--- config.mk ---
export PLATFORM = asap7
export DESIGN_NAME = noc_link_arbiter
export DESIGN_NICKNAME = d
export VERILOG_FILES = /design/src/rtl/noc_pkg.sv /design/src/rtl/noc_rr_pick.sv /design/src/rtl/noc_link_arbiter.sv
export SDC_FILE = /design/constraint.sdc
export NUM_CORES = 1
export LEC_CHECK = 0
export CORE_UTILIZATION = 63
export CORNER = WC
export CTS_CLUSTER_SIZE = 25
export DETAILED_ROUTE_END_ITERATION = 8
export DONT_BUFFER_PORTS = 1
export PLACE_DENSITY_LB_ADDON = 0.15
export SLEW_MARGIN = 20
export SYNTH_ARGS = -nofsm -noshare
export SYNTH_HDL_FRONTEND = slang
export SYNTH_HIERARCHICAL = 1
export SYNTH_MINIMUM_KEEP_SIZE = 0
export SYNTH_SLANG_ARGS = --single-unit
--- constraint.sdc ---
# times in ps, capacitances in fF
create_clock -name clk -period 420 [get_ports clk]
set_clock_uncertainty 15 [all_clocks]
set_input_delay 0 -clock clk [delete_from_list [all_inputs] [get_ports clk]]
set_output_delay 0 -clock clk [all_outputs]
set_load 1 [all_outputs]
--- src/rtl/noc_pkg.sv ---
// Shared constants and FSM encoding for the NoC link arbiter.
// Credit counter width covers CREDITS up to 7.
package noc_pkg;

  localparam int DATA_W_DEF  = 20;
  localparam int CREDITS_DEF = 4;
  localparam int CRED_W      = 3;

  typedef enum logic {
    IDLE = 1'b0,
    BUSY = 1'b1
  } state_e;

endpackage

--- src/rtl/noc_rr_pick.sv ---
// Round-robin picker: first asserted request at or after rr_ptr, cyclic.
// Purely combinational; no backpressure of its own.
module noc_rr_pick #(
  parameter int NUM_REQ = 4,
  parameter int IDX_W   = $clog2(NUM_REQ)
) (
  input  logic [NUM_REQ-1:0] req,
  input  logic [IDX_W-1:0]   rr_ptr,
  output logic [IDX_W-1:0]   winner,
  output logic               any_valid
);

  int               j;
  logic [IDX_W-1:0] sel;

  // Walk offsets from farthest to nearest so the nearest hit overrides.
  always_comb begin
    winner    = rr_ptr;
    any_valid = 1'b0;
    j         = 0;
    sel       = '0;
    for (int k = NUM_REQ - 1; k >= 0; k--) begin
      j = int'(rr_ptr) + k;
      if (j >= NUM_REQ) j = j - NUM_REQ;
      sel = IDX_W'(j);
      if (req[sel]) begin
        winner    = sel;
        any_valid = 1'b1;
      end
    end
  end

endmodule

--- src/rtl/noc_link_arbiter.sv ---
// Round-robin, credit-tracked arbiter for one NoC output link; valid->ready 1 cycle, ready->out 1 cycle.
// Ready held low with zero credits; NOC_ARB_PKT_LOCK_EN locks the grant for a whole packet (wormhole).
module noc_link_arbiter
  import noc_pkg::*;
#(
  parameter int NUM_REQ = 4,
  parameter int DATA_W  = DATA_W_DEF,
  parameter int CREDITS = CREDITS_DEF
) (
  input  logic                        clk,
  input  logic                        RST,
  input  logic [NUM_REQ-1:0]          req_valid,
  input  logic [NUM_REQ*DATA_W-1:0]   req_data,
  input  logic [NUM_REQ-1:0]          req_last,
  output logic [NUM_REQ-1:0]          req_ready,
  input  logic                        ci,
  output logic [DATA_W-1:0]           dataout,
  output logic                        out_valid,
  output logic [$clog2(NUM_REQ)-1:0]  grant_id,
  output logic [CRED_W-1:0]           credit_cnt,
  output logic                        credit_err
);

  localparam int                IDX_W    = $clog2(NUM_REQ);
  localparam logic [CRED_W-1:0] CRED_MAX = CRED_W'(CREDITS);
  localparam logic [IDX_W-1:0]  LAST_IDX = IDX_W'(NUM_REQ - 1);

  state_e           state, state_nxt;
  logic [IDX_W-1:0] rr_ptr;
  logic [IDX_W-1:0] winner;
  logic             any_valid;
  logic             xfer;
  logic             pkt_end;

  noc_rr_pick #(.NUM_REQ(NUM_REQ), .IDX_W(IDX_W)) u_pick (
    .req       (req_valid),
    .rr_ptr    (rr_ptr),
    .winner    (winner),
    .any_valid (any_valid)
  );

  assign xfer = req_valid[grant_id] & req_ready[grant_id];

`ifdef NOC_ARB_PKT_LOCK_EN
  assign pkt_end = xfer & req_last[grant_id];
`else
  // Every flit is its own arbitration unit, so tail markers carry no meaning.
  logic unused_last;
  assign unused_last = ^req_last;
  assign pkt_end     = xfer;
`endif

  always_comb begin
    state_nxt = state;
    req_ready = '0;
    case (state)
      IDLE: if (any_valid) state_nxt = BUSY;
      BUSY: begin
        req_ready[grant_id] = (credit_cnt != '0);
        if (pkt_end) state_nxt = IDLE;
      end
      default: state_nxt = IDLE;
    endcase
  end

  always_ff @(posedge clk) begin
    if (!RST) begin
      state      <= IDLE;
      rr_ptr     <= '0;
      grant_id   <= '0;
      credit_cnt <= CRED_MAX;
      dataout    <= '0;
      out_valid  <= 1'b0;
      credit_err <= 1'b0;
    end else begin
      state     <= state_nxt;
      out_valid <= xfer;
      if (state == IDLE && any_valid) grant_id <= winner;
      if (pkt_end) rr_ptr <= (grant_id == LAST_IDX) ? '0 : grant_id + 1'b1;
      if (xfer) dataout <= req_data[int'(grant_id)*DATA_W +: DATA_W];
      // A return while already full means the downstream side lost count.
      if (ci && credit_cnt == CRED_MAX) credit_err <= 1'b1;
      if (xfer && !ci)
        credit_cnt <= credit_cnt - 1'b1;
      else if (ci && !xfer && credit_cnt != CRED_MAX)
        credit_cnt <= credit_cnt + 1'b1;
    end
  end

endmodule

--- asap7_excerpts/config.mk ---
# From asap7/config.mk (excerpt)
# The design's config.mk overrides what is set with ?=.
export DONT_USE_CELLS          = *x1p*_ASAP7* *xp*_ASAP7*
export DONT_USE_CELLS          += SDF* ICG*
export IO_PLACER_H             ?= M4
export IO_PLACER_V             ?= M5
export MIN_ROUTING_LAYER       ?= M2
export MIN_CLK_ROUTING_LAYER   ?= M4
export MAX_ROUTING_LAYER       ?= M7
--- asap7_excerpts/tech.lef ---
# From asap7/lef/asap7_tech_1x_201209.lef (excerpt)
LAYER M2
  TYPE ROUTING ;
  DIRECTION HORIZONTAL ;
  WIDTH 0.018 ;
  PITCH 0.045 0.036 ;
END M2
LAYER M3
  TYPE ROUTING ;
  DIRECTION VERTICAL ;
  PITCH 0.036 ;
  WIDTH 0.018 ;
END M3
LAYER M4
  TYPE ROUTING ;
  DIRECTION HORIZONTAL ;
  PITCH 0.048 ;
  WIDTH 0.024 ;
END M4
LAYER M5
  TYPE ROUTING ;
  DIRECTION VERTICAL ;
  PITCH 0.048 ;
  WIDTH 0.024 ;
END M5
LAYER M6
  TYPE ROUTING ;
  DIRECTION HORIZONTAL ;
  PITCH 0.064 ;
  WIDTH 0.032 ;
END M6
LAYER M7
  TYPE ROUTING ;
  DIRECTION VERTICAL ;
  PITCH 0.064 ;
  WIDTH 0.032 ;
  TYPE ROUTING ;
  DIRECTION VERTICAL ;
END M7
# From asap7/lef/asap7sc7p5t_28_R_1x_220121a.lef (excerpt)
SITE asap7sc7p5t
  CLASS CORE ;
  SIZE 0.054 BY 0.270 ;
END asap7sc7p5t
--- asap7_excerpts/setRC.tcl ---
# From asap7/setRC.tcl (excerpt)
# kohm/um and fF/um, for estimates until the routed wires are extracted.
set_layer_rc -layer M2 -resistance 4.62311E-02 -capacitance 1.84542E-01
set_layer_rc -layer M3 -resistance 3.63251E-02 -capacitance 1.53955E-01
set_layer_rc -layer M4 -resistance 2.03083E-02 -capacitance 1.89434E-01
set_layer_rc -layer M5 -resistance 1.93005E-02 -capacitance 1.71593E-01
set_layer_rc -layer M6 -resistance 1.18619E-02 -capacitance 1.76146E-01
set_layer_rc -layer M7 -resistance 1.25311E-02 -capacitance 1.47030E-01
set_wire_rc -signal -resistance 3.23151E-02 -capacitance 1.73323E-01
set_wire_rc -clock -resistance 5.13971E-02 -capacitance 1.44549E-01
--- asap7_excerpts/cells.lib ---
/* Excerpt of the cell library that the flow read, with its values unchanged. Cells: for some kinds
   of gate, the type with the most total area after synthesis (run 1). Some cells of the worst setup
   path after layout (run 1) are included. Delay tables are given for some arcs of that path, cut to
   the rows and columns near its slews and loads. Where several tables fit an arc's edges, the
   slowest sets its delay; tables that set no delay on this path are left out. Further tables are
   examples, with their first few index points only. Units and nominal conditions, the same in each
   file, are given once. Other cells, attributes and tables are omitted. */
/* asap7/lib/NLDM/asap7sc7p5t_AO_RVT_SS_nldm_211120.lib.gz */
library (asap7sc7p5t_AO_RVT_SS_nldm_211120) {
  delay_model : table_lookup;
  capacitive_load_unit (1,ff);
  leakage_power_unit : "1pW";
  time_unit : "1ps";
  voltage_unit : "1V";
  input_threshold_pct_fall : 50;
  input_threshold_pct_rise : 50;
  nom_temperature : 100;
  nom_voltage : 0.63;
  output_threshold_pct_fall : 50;
  output_threshold_pct_rise : 50;
  slew_lower_threshold_pct_fall : 10;
  slew_lower_threshold_pct_rise : 10;
  slew_upper_threshold_pct_fall : 90;
  slew_upper_threshold_pct_rise : 90;
  operating_conditions (PVT_0P63V_100C) {
    process : 1;
    temperature : 100;
    voltage : 0.63;
  }
  lu_table_template (delay_template_7x7_x1) {
    variable_1 : input_net_transition;
    variable_2 : total_output_net_capacitance;
  }
  cell (AO21x1_ASAP7_75t_R) {
    area : 0.08748;
    pin (Y) {
      direction : output;
      function : "(A1 * A2) + (B)";
      max_capacitance : 46.08;
      timing () {
        related_pin : "B";
        timing_sense : positive_unate;
        timing_type : combinational;
        when : "(!A1 * A2)";
        cell_fall (delay_template_7x7_x1) {
          index_1 ("10, 20, 40");
          index_2 ("0.72, 1.44");
          values ( \
            "32.5565, 37.1781", \
            "34.9007, 39.5338", \
            "39.6074, 44.2429" \
          );
        }
      }
    }
    pin (A1) {
      direction : input;
      capacitance : 0.514506;
    }
    pin (A2) {
      direction : input;
      capacitance : 0.528252;
    }
    pin (B) {
      direction : input;
      capacitance : 0.529141;
    }
  }
}
/* asap7/lib/NLDM/asap7sc7p5t_INVBUF_RVT_SS_nldm_220122.lib.gz */
library (asap7sc7p5t_INVBUF_RVT_SS_nldm_211120) {
  lu_table_template (delay_template_7x7_x1) {
    variable_1 : input_net_transition;
    variable_2 : total_output_net_capacitance;
  }
  cell (BUFx2_ASAP7_75t_R) {
    area : 0.0729;
    pin (Y) {
      direction : output;
      function : "A";
      max_capacitance : 92.16;
      timing () {
        related_pin : "A";
        timing_sense : positive_unate;
        timing_type : combinational;
        cell_fall (delay_template_7x7_x1) {
          index_1 ("20, 40");
          index_2 ("1.44, 2.88");
          values ( \
            "32.9584, 37.607", \
            "39.9892, 44.6455" \
          );
        }
      }
    }
    pin (A) {
      direction : input;
      capacitance : 0.5065;
    }
  }
  cell (INVx1_ASAP7_75t_R) {
    area : 0.04374;
    leakage_power () {
      value : 707.158;
    }
    pin (Y) {
      direction : output;
      function : "!A";
      max_capacitance : 46.08;
    }
    pin (A) {
      direction : input;
      capacitance : 0.578766;
    }
  }
}
/* asap7/lib/NLDM/asap7sc7p5t_OA_RVT_SS_nldm_211120.lib.gz */
library (asap7sc7p5t_OA_RVT_SS_nldm_211120) {
  lu_table_template (delay_template_7x7_x1) {
    variable_1 : input_net_transition;
    variable_2 : total_output_net_capacitance;
  }
  power_lut_template (power_template_7x7_x1) {
    variable_1 : input_transition_time;
    variable_2 : total_output_net_capacitance;
  }
  cell (OAI22x1_ASAP7_75t_R) {
    area : 0.1458;
    leakage_power () {
      value : 2409.13;
    }
    pin (Y) {
      direction : output;
      function : "(!A1 * !A2) + (!B1 * !B2)";
      max_capacitance : 46.08;
      timing () {
        related_pin : "B2";
        timing_sense : negative_unate;
        timing_type : combinational;
        when : "(A1 * A2 * !B1)";
        cell_rise (delay_template_7x7_x1) {
          index_1 ("10, 20");
          index_2 ("0.72, 1.44");
          values ( \
            "18.9897, 23.6786", \
            "21.9911, 26.6105" \
          );
        }
      }
      internal_power () {
        related_pin : "B2";
        when : "(!A1 * A2 * !B1)";
        rise_power (power_template_7x7_x1) {
          index_1 ("5, 10, 20");
          index_2 ("0.72, 1.44, 2.88");
          values ( \
            "0.296394, 0.297333, 0.29817", \
            "0.29278, 0.29326, 0.295297", \
            "0.289758, 0.288734, 0.292128" \
          );
        }
      }
    }
    pin (A1) {
      direction : input;
      capacitance : 0.986373;
    }
    pin (A2) {
      direction : input;
      capacitance : 1.12479;
    }
    pin (B1) {
      direction : input;
      capacitance : 0.900174;
    }
    pin (B2) {
      direction : input;
      capacitance : 1.03847;
    }
  }
}
/* asap7/lib/NLDM/asap7sc7p5t_SEQ_RVT_SS_nldm_220123.lib */
library (asap7sc7p5t_SEQ_RVT_SS_nldm_220123) {
  lu_table_template (delay_template_7x7) {
    variable_1 : input_net_transition;
    variable_2 : total_output_net_capacitance;
  }
  power_lut_template (passive_power_template_7x1) {
    variable_1 : input_transition_time;
  }
  cell (DFFHQNx1_ASAP7_75t_R) {
    area : 0.2916;
    leakage_power () {
      value : 3148.24;
    }
    pin (QN) {
      direction : output;
      function : "IQN";
      max_capacitance : 46.08;
    }
    pin (CLK) {
      direction : input;
      capacitance : 0.446638;
      internal_power () {
        when : "(!D * !QN)";
        fall_power (passive_power_template_7x1) {
          index_1 ("5, 10");
          values ( \
            "0.451302, 0.449199" \
          );
        }
      }
    }
    pin (D) {
      direction : input;
      capacitance : 0.524726;
    }
    ff (IQN,IQNN) {
      clocked_on : "CLK";
      next_state : "!D";
    }
  }
  cell (DFFHQNx3_ASAP7_75t_R) {
    area : 0.32076;
    pin (QN) {
      direction : output;
      function : "IQN";
      max_capacitance : 92.16;
      timing () {
        related_pin : "CLK";
        timing_sense : non_unate;
        timing_type : rising_edge;
        cell_fall (delay_template_7x7) {
          index_1 ("20, 40, 80");
          index_2 ("2.88, 5.76");
          values ( \
            "114.678, 127.128", \
            "121.628, 134.066", \
            "132.312, 144.758" \
          );
        }
      }
    }
    pin (CLK) {
      direction : input;
      capacitance : 0.447474;
    }
    pin (D) {
      direction : input;
      capacitance : 0.52504;
    }
    ff (IQN,IQNN) {
      clocked_on : "CLK";
      next_state : "!D";
    }
  }
}
Cells and area after synthesis (run 1), for the excerpt's cell types
- instances and area (library cell ; number ; area (um^2)):
    DFFHQNx1 ; 30 ; 8.748
    OAI22x1 ; 22 ; 3.208
    INVx1 ; 53 ; 2.318
    AO21x1 ; 24 ; 2.100
    BUFx2 ; 13 ; 0.948
    other types (32) ; 146 ; 15.892
    all cells ; 288 ; 33.213

Cell delays on the worst setup path of the routed design (run 1)
Loads are pin plus wire capacitance. Wire resistance can move a delay away from a plain table lookup.
- path type: reg-to-reg
- launch clock arrival: 73.2 ps
- arc by arc (library cell ; timing arc ; transitions ; input wire delay (ps) ; slew at the input (ps) ; load (fF) ; cell delay (ps) ; output arrival (ps)):
    DFFHQNx3 ; CLK->QN ; rise->fall ; 0.0 ; 44.3 ; 4.61 ; 130.1 ; 203.3
    BUFx8 ; A->Y ; fall->fall ; 0.3 ; 60.5 ; 47.90 ; 72.6 ; 276.3
    OA211x2 ; A1->Y ; fall->fall ; 33.8 ; 130.9 ; 1.01 ; 72.8 ; 382.8
    BUFx2 ; A->Y ; fall->fall ; 0.1 ; 22.7 ; 0.60 ; 31.2 ; 414.1
    AO21x1 ; B->Y ; fall->fall ; 0.0 ; 10.8 ; 1.11 ; 35.2 ; 449.4
    OAI22x1 ; B2->Y ; fall->rise ; 0.1 ; 19.4 ; 0.59 ; 21.0 ; 470.4
- data arrival time: 470.5 ps
- data required time: 461.5 ps
- path slack: -9.0 ps

==> flow_summary_export.csv, run 1 <==
group,metric,value,unit
placed_design,dp.cells,331,
timing,timing.fmax,2.33,GHz
worst_setup_path,required,461,ps
synthesis,yosysWarnings,33,
clock_network,clk_pin_slew,44,ps
synthesis,synthAdderAreaFrac,0,%
synthesis,synth_area_leaders,"DFFHQNx1 26%, OAI22x1 9.7%, OA211x2 8.4%",
worst_setup_path,r2r_start,"grant_id[0]",
synthesis,yosysTopAreaCell,"DFFHQNx1",
die,core_region_area,50.4,um2
worst_hold_path,hold_path_class,"input port to flop",
worst_setup_path,critical_path.startpoint_type,"flop",
run_status,violations,"negative setup slack",
synthesis,synth_cells,288,
placed_design,post_dp_cell_area,33.8,um2
synthesis,yosysUniqueCellTypes,37,
cells_and_area,instances_no_fill,535,
worst_setup_path,cp_cell_sequence,"BUFx8 -> OA211x2 -> BUFx2 -> AO21x1 -> OAI22x1",
pwr,power_density,5270,nW/um2
run_status,outcome,"finished with violations",
routing,drt-pass1-iter-count,7,
synthesis,synth_comb_area_leader,"compound AO/OA/AOI/OAI gates",
cells_and_area,areaGrowthSynthToFinish,46.8,%
routing,drc,0,
timing,hold_violations,0,
die,die_h,9.26,um
worst_setup_path,crit_start,"grant_id[0]",
routing,wl_per_cell,2.27,um
worst_setup_path,crit_path_end,"dataout[7]",
clock_network,htree_levels,2,
timing,period_share,102,%
placed_design,dp_slack,31.1,ps
worst_hold_path,holdPathStages,5,
die,row_count,26,
pwr,peakVddDrop,2040,uV
pwr,power,0.257,mW
placed_design,dpl.hpwl,512,um
routing,m2Wirelength,312,um
clock_network,cts_buffer_depth,2,
global_route,grt_pass1_vias,2995,
synthesis,synth_seq_cells,30,
timing,relSlewSlack,52.5,%
synthesis,syn_area_per_cell,0.115,um2
routing,wl_m3,617,um
routing,antenna_left,0,
global_route,grt_pass1_wl,1310,um
clock_network,tritoncts,"built",
die,die_area,85.7,um2
clock_network,cts_buffers,5,
clock_network,clk_latency,73,ps
worst_setup_path,r2r_end,"dataout[7]",
worst_setup_path,cp.depth,5,
timing,fin_crit,429,ps
clock_network,cts_root_buf,"BUFx2",
routing,viasPerCell,7.10,
die,initial_core_util,65.9,%
routing,drt_iter0_drc,60,
global_route,grt-ovfl-total,0,
worst_setup_path,cp_max_fo,64,
timing,setup_viol,8,
worst_setup_path,rrSetupSlack,-9,ps
worst_setup_path,critPathBufInv,2,
timing,setup_slack,-9.03,ps
die,io_pins,122,
cells_and_area,final_area,48.8,um2
placed_design,port_buffers,0,
timing,worst_slew_pin_slew,152,ps
die,die_x,9.26,um
synthesis,synth_compound_area_share,38.7,%
timing,slew_violations,0,
synthesis,synth_top_area_share,26.3,%
cells_and_area,drive_gt1_share,58.8,%
placed_design,place_congestion,0.554,
pwr,p_leak,589,nW
clock_network,cts_sinks,30,
synthesis,synth_nets,379,
routing,vias,3801,
cells_and_area,final_nets,573,
synthesis,syn_area,33.2,um2
worst_setup_path,cp_top_family,"flip-flops",
global_route,grt_max_degree,65,
worst_hold_path,worstHoldStart,"req_valid[3]",
worst_setup_path,critPathCaptureType,"flop",
synthesis,synth_xor_area_share,0.483,%
worst_setup_path,path_class,"flop to flop",
synthesis,synthSimpleGateAreaFrac,20.0,%
routing,detail_route.wirelength,1220,um
global_route,grt_usage,11.8,%
routing,m4_length,176,um
worst_setup_path,crit_path_max_incr_delay,130,ps
worst_setup_path,slowest_stage,"DFFHQNx3",
worst_setup_path,cp.arrival,470,ps
cells_and_area,diodes,0,
worst_setup_path,r2r.worst_path.cells,5,
synthesis,ys_seq_area_share,26.3,%
run,maxCapViolations,0,
## timing repair
action / in CTS / in global routing
setup buffers: 0 / 1
hold endpoints to repair: 30 / 20
hold buffers: 102 / 93
resized for setup: 0 / 2
setup endpoints to repair: 0 / 4
## layout make-up
class                      instances  area, um2
fill                              82       1.65
sequential                        30       8.78
timing repair buffer             210       15.6
tap                               52       1.52
inverter                          57       2.58
multi-input combinational        178       19.7
clock buffer                       8      0.627
## flip-flops by register name, indices dropped and copies added, names as in the netlist
name        count
credit_cnt      3
credit_err      1
dataout        20
grant_id        2
out_valid       1
rr_ptr          2
state           1
## per-stage QoR
step	setup TNS [ps]	utilization (%)	hold slack, ps
final	-35.2	96.7	9.70
after global routing	-18.8	96.7	8.59
after CTS	0	83.0	-36.4
after detailed placement	0	67.0	-20.2
after global placement	0	67.0	-20.1
after floorplan	0	-	11.8
## logic make-up after synthesis
| group | after synthesis |
|---|---|
| AO/OA/AOI/OAI | 106 |
| XOR/XNOR | 1 |
| buffers and inverters | 80 |
| flip-flops | 30 |
| AND/OR/NAND/NOR | 71 |
## tightest hold or removal path: cells and delay by family
| kind | cells | cell delay, ps |
|---|---|---|
| buffers and inverters | 2 | 59 |
| AO/OA/AOI/OAI | 1 | 21 |
| AND/OR/NAND/NOR | 2 | 42 |
## cell usage in the layout (no fill, tap or decap), types with 2 or more instances in the layout
| master | n |
|---|---|
| OR2x2 | 20 |
| BUFx2 | 211 |
| NAND2x2 | 2 |
| AND4x1 | 2 |
| AO32x1 | 2 |
| AOI22x1 | 2 |
| BUFx3 | 3 |
| AND3x1 | 5 |
| INVx3 | 2 |
| AOI211x1 | 2 |
| AO211x2 | 2 |
| BUFx6f | 2 |
| OA211x2 | 24 |
| AND2x2 | 4 |
| NAND2x1 | 25 |
| OR3x1 | 4 |
| OAI21x1 | 20 |
| INVx1 | 53 |
| AO21x1 | 24 |
| AOI21x1 | 2 |
| INVx2 | 2 |
| OA21x2 | 3 |
| OR4x1 | 3 |
| DFFHQNx1 | 29 |
| OAI22x1 | 22 |
## metal layers
| metal | track usage, % | share of wire, % | vias to the layer above |
|---|---|---|---|
| M2 | 23.0 | 26 | 1868 |
| M6 | 0 | 0 | 0 |
| M5 | 6.46 | 9.0 | 0 |
| M4 | 4.58 | 14 | 102 |
| M3 | 23.7 | 51 | 468 |
| M7 | 0 | 0 | - |
| M1 | - | - | 1363 |
## synthesized netlist by cell type
master	instances
BUFx4f	1
OA21x2	3
OA222x2	1
AO211x2	2
OR4x1	3
BUFx2	13
NAND2x1	25
AND4x1	2
AND3x1	5
BUFx3	6
AOI22x1	2
NOR2x1	1
OA31x2	1
AND5x1	1
INVx1	53
OR3x1	4
AND2x2	4
AOI21x1	2
OA22x2	1
AO32x1	2
NOR3x1	1
OA211x2	24
INVx2	2
AND2x4	1
NAND2x2	2
OR3x2	1
OAI21x1	20
BUFx4	1
OAI22x1	22
NAND3x1	1
INVx3	2
XNOR2x2	1
BUFx12f	2
AO21x1	24
OR2x2	20
AOI211x1	2
DFFHQNx1	30
## report_power, final
part	internal [mW]	switching, mW	leakage, nW
logic	0.0635	0.0635	498
registers	0.0822	0.00780	82.0
clock network	0.0164	0.0231	8.49
## worst min-delay path by stage
stage,to
global route,dataout[8]
global placement,credit_cnt[2]
detailed placement,credit_cnt[2]
finish,credit_cnt[2]
floorplan,dataout[6]
CTS,dataout[3]
(Power assumes the default switching activity.)
==> run 2, diff against run 1 <==
==> constraint.sdc (replaced) <==
# times in ps, capacitances in fF
create_clock -name clk -period 420 [get_ports clk]
set_clock_uncertainty 15 [all_clocks]
set_input_delay 21 -clock clk [delete_from_list [all_inputs] [get_ports clk]]
set_output_delay 21 -clock clk [all_outputs]
set_load 1 [all_outputs]
==> run 2 against run 1 <==
The flow now finishes without violations. Via count fell by 20%. Critical path depth rose by 1. Die area did not move. Worst hold slack got worse by 4.1 ps. Highest routed layer unchanged. Flip-flop and latch count did not move. Power fell by 6.0%. Fmax rose by 4.0%.
==> flow_summary_export.csv, run 2 (same netlist as run 1, synthesis figures left out) <==
group,metric,value,unit
run,maxCapViolations,0,
die,die_x,9.26,um
cells_and_area,largest_register_ff_count,20,
clock_network,clk_pin_slew,45,ps
timing,timing.fmax,2.42,GHz
global_route,grt-ovfl-total,0,
timing,hold_violations,0,
worst_setup_path,cp.arrival,450,ps
timing,setup_viol,0,
pwr,peakVddDrop,1670,uV
worst_setup_path,critPathCaptureType,"flop",
global_route,grt_usage,12.2,%
clock_network,clk_latency,74,ps
pwr,power,0.242,mW
timing,worst_slew_pin_slew,118,ps
clock_network,cts_sinks,30,
die,row_count,26,
cells_and_area,areaGrowthSynthToFinish,27.1,%
timing,period_share,98.2,%
routing,antenna_left,0,
routing,drt-pass1-iter-count,4,
routing,m2Wirelength,260,um
routing,wl_per_cell,1.99,um
pwr,p_leak,497,nW
die,die_area,85.7,um2
worst_setup_path,critical_path.startpoint_type,"flop",
routing,wl_m3,439,um
clock_network,tritoncts,"built",
die,initial_core_util,65.9,%
placed_design,dpl.hpwl,520,um
routing,vias,3046,
clock_network,cts_buffer_depth,2,
clock_network,cts_buffers,5,
worst_setup_path,path_class,"flop to flop",
routing,drt_iter0_drc,69,
worst_setup_path,cp_max_fo,39,
clock_network,htree_levels,2,
routing,viasPerCell,6.86,
global_route,busiest_layer,"M3",
placed_design,place_congestion,0.570,
cells_and_area,multi_input_area,19.8,um2
global_route,grt_pass1_vias,2896,
timing,rsz0062_at_grt,"no",
cells_and_area,reg_top3,"dataout x20, credit_cnt x3",
cells_and_area,diodes,0,
placed_design,dp_slack,14.7,ps
run_status,outcome,"finished clean",
die,io_pins,122,
cells_and_area,drive_gt1_share,49.2,%
timing,fin_crit,413,ps
timing,slew_violations,0,
cells_and_area,regMostFlops,"dataout",
die,die_h,9.26,um
worst_setup_path,required,458,ps
cells_and_area,num-fill-cells,223,
cells_and_area,seqCellArea,8.78,um2
routing,detail_route.wirelength,884,um
timing,fin_tns_setup,0,ps
routing,m4_length,109,um
cells_and_area,mostFrequentLayoutCell,"BUFx2",
global_route,m2_usage,22.0,%
routing,drc,0,
global_route,gr-usage-m4,4.86,%
timing,setup_slack,7.43,ps
cells_and_area,final_nets,482,
timing,relSlewSlack,63.0,%
global_route,grt_max_degree,40,
placed_design,port_buffers,0,
cells_and_area,final_cell_mix,"118 x BUFx2, 53 x INVx1, 29 x DFFHQNx1",
worst_hold_path,hold_path_class,"input port to flop",
clock_network,cts_root_buf,"BUFx2",
die,core_region_area,50.4,um2
global_route,grt_pass1_wl,1340,um
pwr,power_density,5720,nW/um2
global_route,use_m3,25.3,%
-- run 2: layer usage --
layer / vias to the layer above / part of all wire (%)
M6: 0 / 0
M7: - / 0
M5: 0 / 8.5
M4: 66 / 12
M3: 263 / 50
M1: 1182 / -
M2: 1535 / 29
-- run 2: power breakdown --
part | switching, mW | internal [mW]
logic | 0.0545 | 0.0524
clock network | 0.0222 | 0.0224
registers | 0.00735 | 0.0822
total | 0.0841 | 0.157
-- run 2: layout make-up --
cell class	count	area share, %
Multi-Input combinational cell	179	46.9
Sequential cell	30	20.8
Timing Repair Buffer	118	20.8
Inverter	57	6.11
Tap cell	52	3.59
Clock buffer	8	1.80
-- run 2: worst paths after layout --
check	from	to	slack [ps]	depth (start not counted)
max reg2reg	grant_id[0]	dataout[2]	7	6
min reg2reg	dataout[1]	dataout[1]	61	1
max	grant_id[0]	dataout[2]	7	6
min	RST	credit_cnt[1]	6	3
-- run 2: repair_timing --
action / in CTS / in global routing
endpoints found under the setup margin: 0 / 21
gates resized for setup: 0 / 5
setup buffers: 0 / 0
hold endpoints to repair: 29 / 23
hold buffers: 101 / 5
-- run 2: critical path, stage by stage (launching register included) --
cell      delay (ps)
DFFHQNx3         114
BUFx4             93
OR2x2             59
OAI21x1           18
BUFx2             32
AO21x1            33
OAI22x1           22
-- run 2: metrics by stage --
stage               hold slack (ps)  util [%]  instance area [um2]  cells
floorplan                      32.8         -                 33.2    288
global placement              0.593      66.5                 33.5    329
detailed placement            0.787      66.5                 33.5    329
CTS                           -12.4      82.6                 41.6    438
global route                  0.689      83.7                 42.2    444
finish                         5.62      83.7                 42.2    444
==> run 3, diff against run 2 <==
==> constraint.sdc (replaced) <==
# times in ps, capacitances in fF
create_clock -name clk -period 420 [get_ports clk]
set_clock_uncertainty 15 [all_clocks]
set_input_delay 84 -clock clk [delete_from_list [all_inputs] [get_ports clk]]
set_output_delay 84 -clock clk [all_outputs]
set_load 1 [all_outputs]
==> run 3 against run 2 <==
Final cell count fell by 22%. Non-clock buffer count fell by 97. Register-to-register slack barely moved. Die area did not move. Clock power barely moved. Combinational power fell by 11%. First-iteration DRC count fell by 45%. Sequential share of layout area rose by 3.7 points. Critical endpoint is now req_ready[1].
==> flow_summary_export.csv, run 3 (same netlist as run 1, synthesis figures left out) <==
group,metric,value,unit
run_status,outcome,"finished clean",
timing,relSlewSlack,52.4,%
clock_network,clk_latency,73,ps
routing,m4_length,93,um
pwr,peakVddDrop,2280,uV
cells_and_area,mostFrequentLayoutCell,"INVx1",
die,initial_core_util,65.9,%
placed_design,dpl.hpwl,522,um
cells_and_area,num-fill-cells,306,
clock_network,clk_pin_slew,44,ps
global_route,grt_max_degree,40,
worst_setup_path,rrSetupSlack,6,ps
routing,wl_per_cell,1.94,um
worst_setup_path,required,321,ps
timing,fin_crit,417,ps
cells_and_area,largest_register_ff_count,20,
cells_and_area,seqCellArea,8.78,um2
worst_setup_path,critPathCaptureType,"output port",
cells_and_area,diodes,0,
cells_and_area,multi_input_area,20.0,um2
cells_and_area,drive_gt1_share,33.1,%
routing,m2Wirelength,237,um
die,die_area,85.7,um2
routing,drt-pass1-iter-count,3,
worst_hold_path,whs_endpoint,"credit_cnt[2]",
cells_and_area,final_cell_mix,"53 x INVx1, 29 x DFFHQNx1, 25 x NAND2x1",
routing,detail_route.wirelength,674,um
pwr,power_density,6420,nW/um2
clock_network,cts_root_buf,"BUFx2",
clock_network,htree_levels,2,
die,core_region_area,50.4,um2
timing,worst_slew_pin_slew,152,ps
cells_and_area,final_nets,386,
worst_setup_path,r2r_end,"dataout[11]",
timing,holdWs,10.2,ps
timing,setup_viol,0,
cells_and_area,reg_top3,"dataout x20, credit_cnt x3",
clock_network,tritoncts,"built",
worst_hold_path,hold_path_class,"input port to flop",
global_route,grt_pass1_wl,1030,um
worst_hold_path,holdPathStages,2,
timing,fin_tns_setup,0,ps
cells_and_area,areaGrowthSynthToFinish,7.68,%
worst_setup_path,r2r.worst_path.cells,7,
worst_setup_path,r2r_start,"grant_id[0]",
run,maxCapViolations,0,
timing,period_share,99.2,%
placed_design,place_congestion,0.551,
global_route,grt_pass1_vias,2377,
routing,wl_m3,286,um
clock_network,cts_sinks,30,
routing,drc,0,
worst_setup_path,critical_path.startpoint_type,"flop",
clock_network,cts_buffer_depth,2,
placed_design,port_buffers,0,
worst_setup_path,cp_max_fo,7,
timing,rsz0062_at_grt,"yes",
routing,vias,2511,
cells_and_area,regMostFlops,"dataout",
pwr,p_leak,421,nW
global_route,grt_usage,9.22,%
timing,hold_violations,0,
worst_setup_path,cp.arrival,318,ps
cells_and_area,final_util,70.9,%
clock_network,cts_buffers,5,
routing,antenna_left,0,
placed_design,dp.cells,329,
routing,viasPerCell,7.22,
die,die_h,9.26,um
cells_and_area,instances_no_fill,348,
die,io_pins,122,
global_route,grt-ovfl-total,0,
timing,timing.fmax,2.40,GHz
die,die_x,9.26,um
worst_hold_path,worstHoldStart,"RST",
die,row_count,26,
pwr,power,0.230,mW
routing,drt_iter0_drc,38,
timing,slew_violations,0,
worst_setup_path,path_class,"flop to output port",
## run 3: worst max path at each step
stage | from | to | slack [ps] | depth (start not counted)
after global placement | grant_id[0] | dataout[7] | 16 | 5
final | grant_id[0] | req_ready[1] | 3 | 3
after CTS | grant_id[0] | req_ready[1] | -3 | 3
after detailed placement | grant_id[0] | dataout[11] | 9 | 5
after global routing | grant_id[0] | req_ready[1] | -10 | 3
after floorplan | credit_cnt[1] | dataout[10] | 39 | 6
## run 3: per-stage QoR
stage / area [um2] / setup WS, ps
after floorplan: 33.2 / 38.8
after global placement: 33.5 / 16.1
after detailed placement: 33.5 / 9.01
after CTS: 34.8 / -2.71
after global routing: 35.8 / -10.3
final: 35.8 / 3.29
## run 3: worst max-delay path, stage by stage, from the launching register on
cell	delay (ps)
DFFHQNx3	135
INVx4	32
BUFx12f	34
AND3x1	42
## run 3: area by class of cell
cell class                      count  share of cell area, %
Clock buffer                        8                   2.12
Tap cell                           52                   4.24
Inverter                           57                   7.26
Multi-Input combinational cell    180                   55.9
Timing Repair Buffer               21                   5.99
Sequential cell                    30                   24.5
## run 3: what timing repair did
item / 4_1_cts / 5_1_grt
resized for setup: 10 / 9
hold buffers: 1 / 0
gates cloned: 0 / 2
pin swaps: 1 / 3
hold endpoints to repair: 3 / 0
setup endpoints to repair: 6 / 27
setup buffers: 3 / 5
## run 3: power by group
part / internal (mW) / switching [mW] / total (mW)
registers: 0.0822 / 0.00732 / 0.0896
clock network: 0.0224 / 0.0221 / 0.0445
logic: 0.0459 / 0.0493 / 0.0956
## run 3: layer usage
metal	global-route usage (%)	vias to the layer above	share of wire, %
M1	-	991	-
M2	18.8	1268	35
M3	16.0	191	42
M4	5.67	61	14
M5	5.33	0	8.3
M6	0	0	0
M7	0	-	0
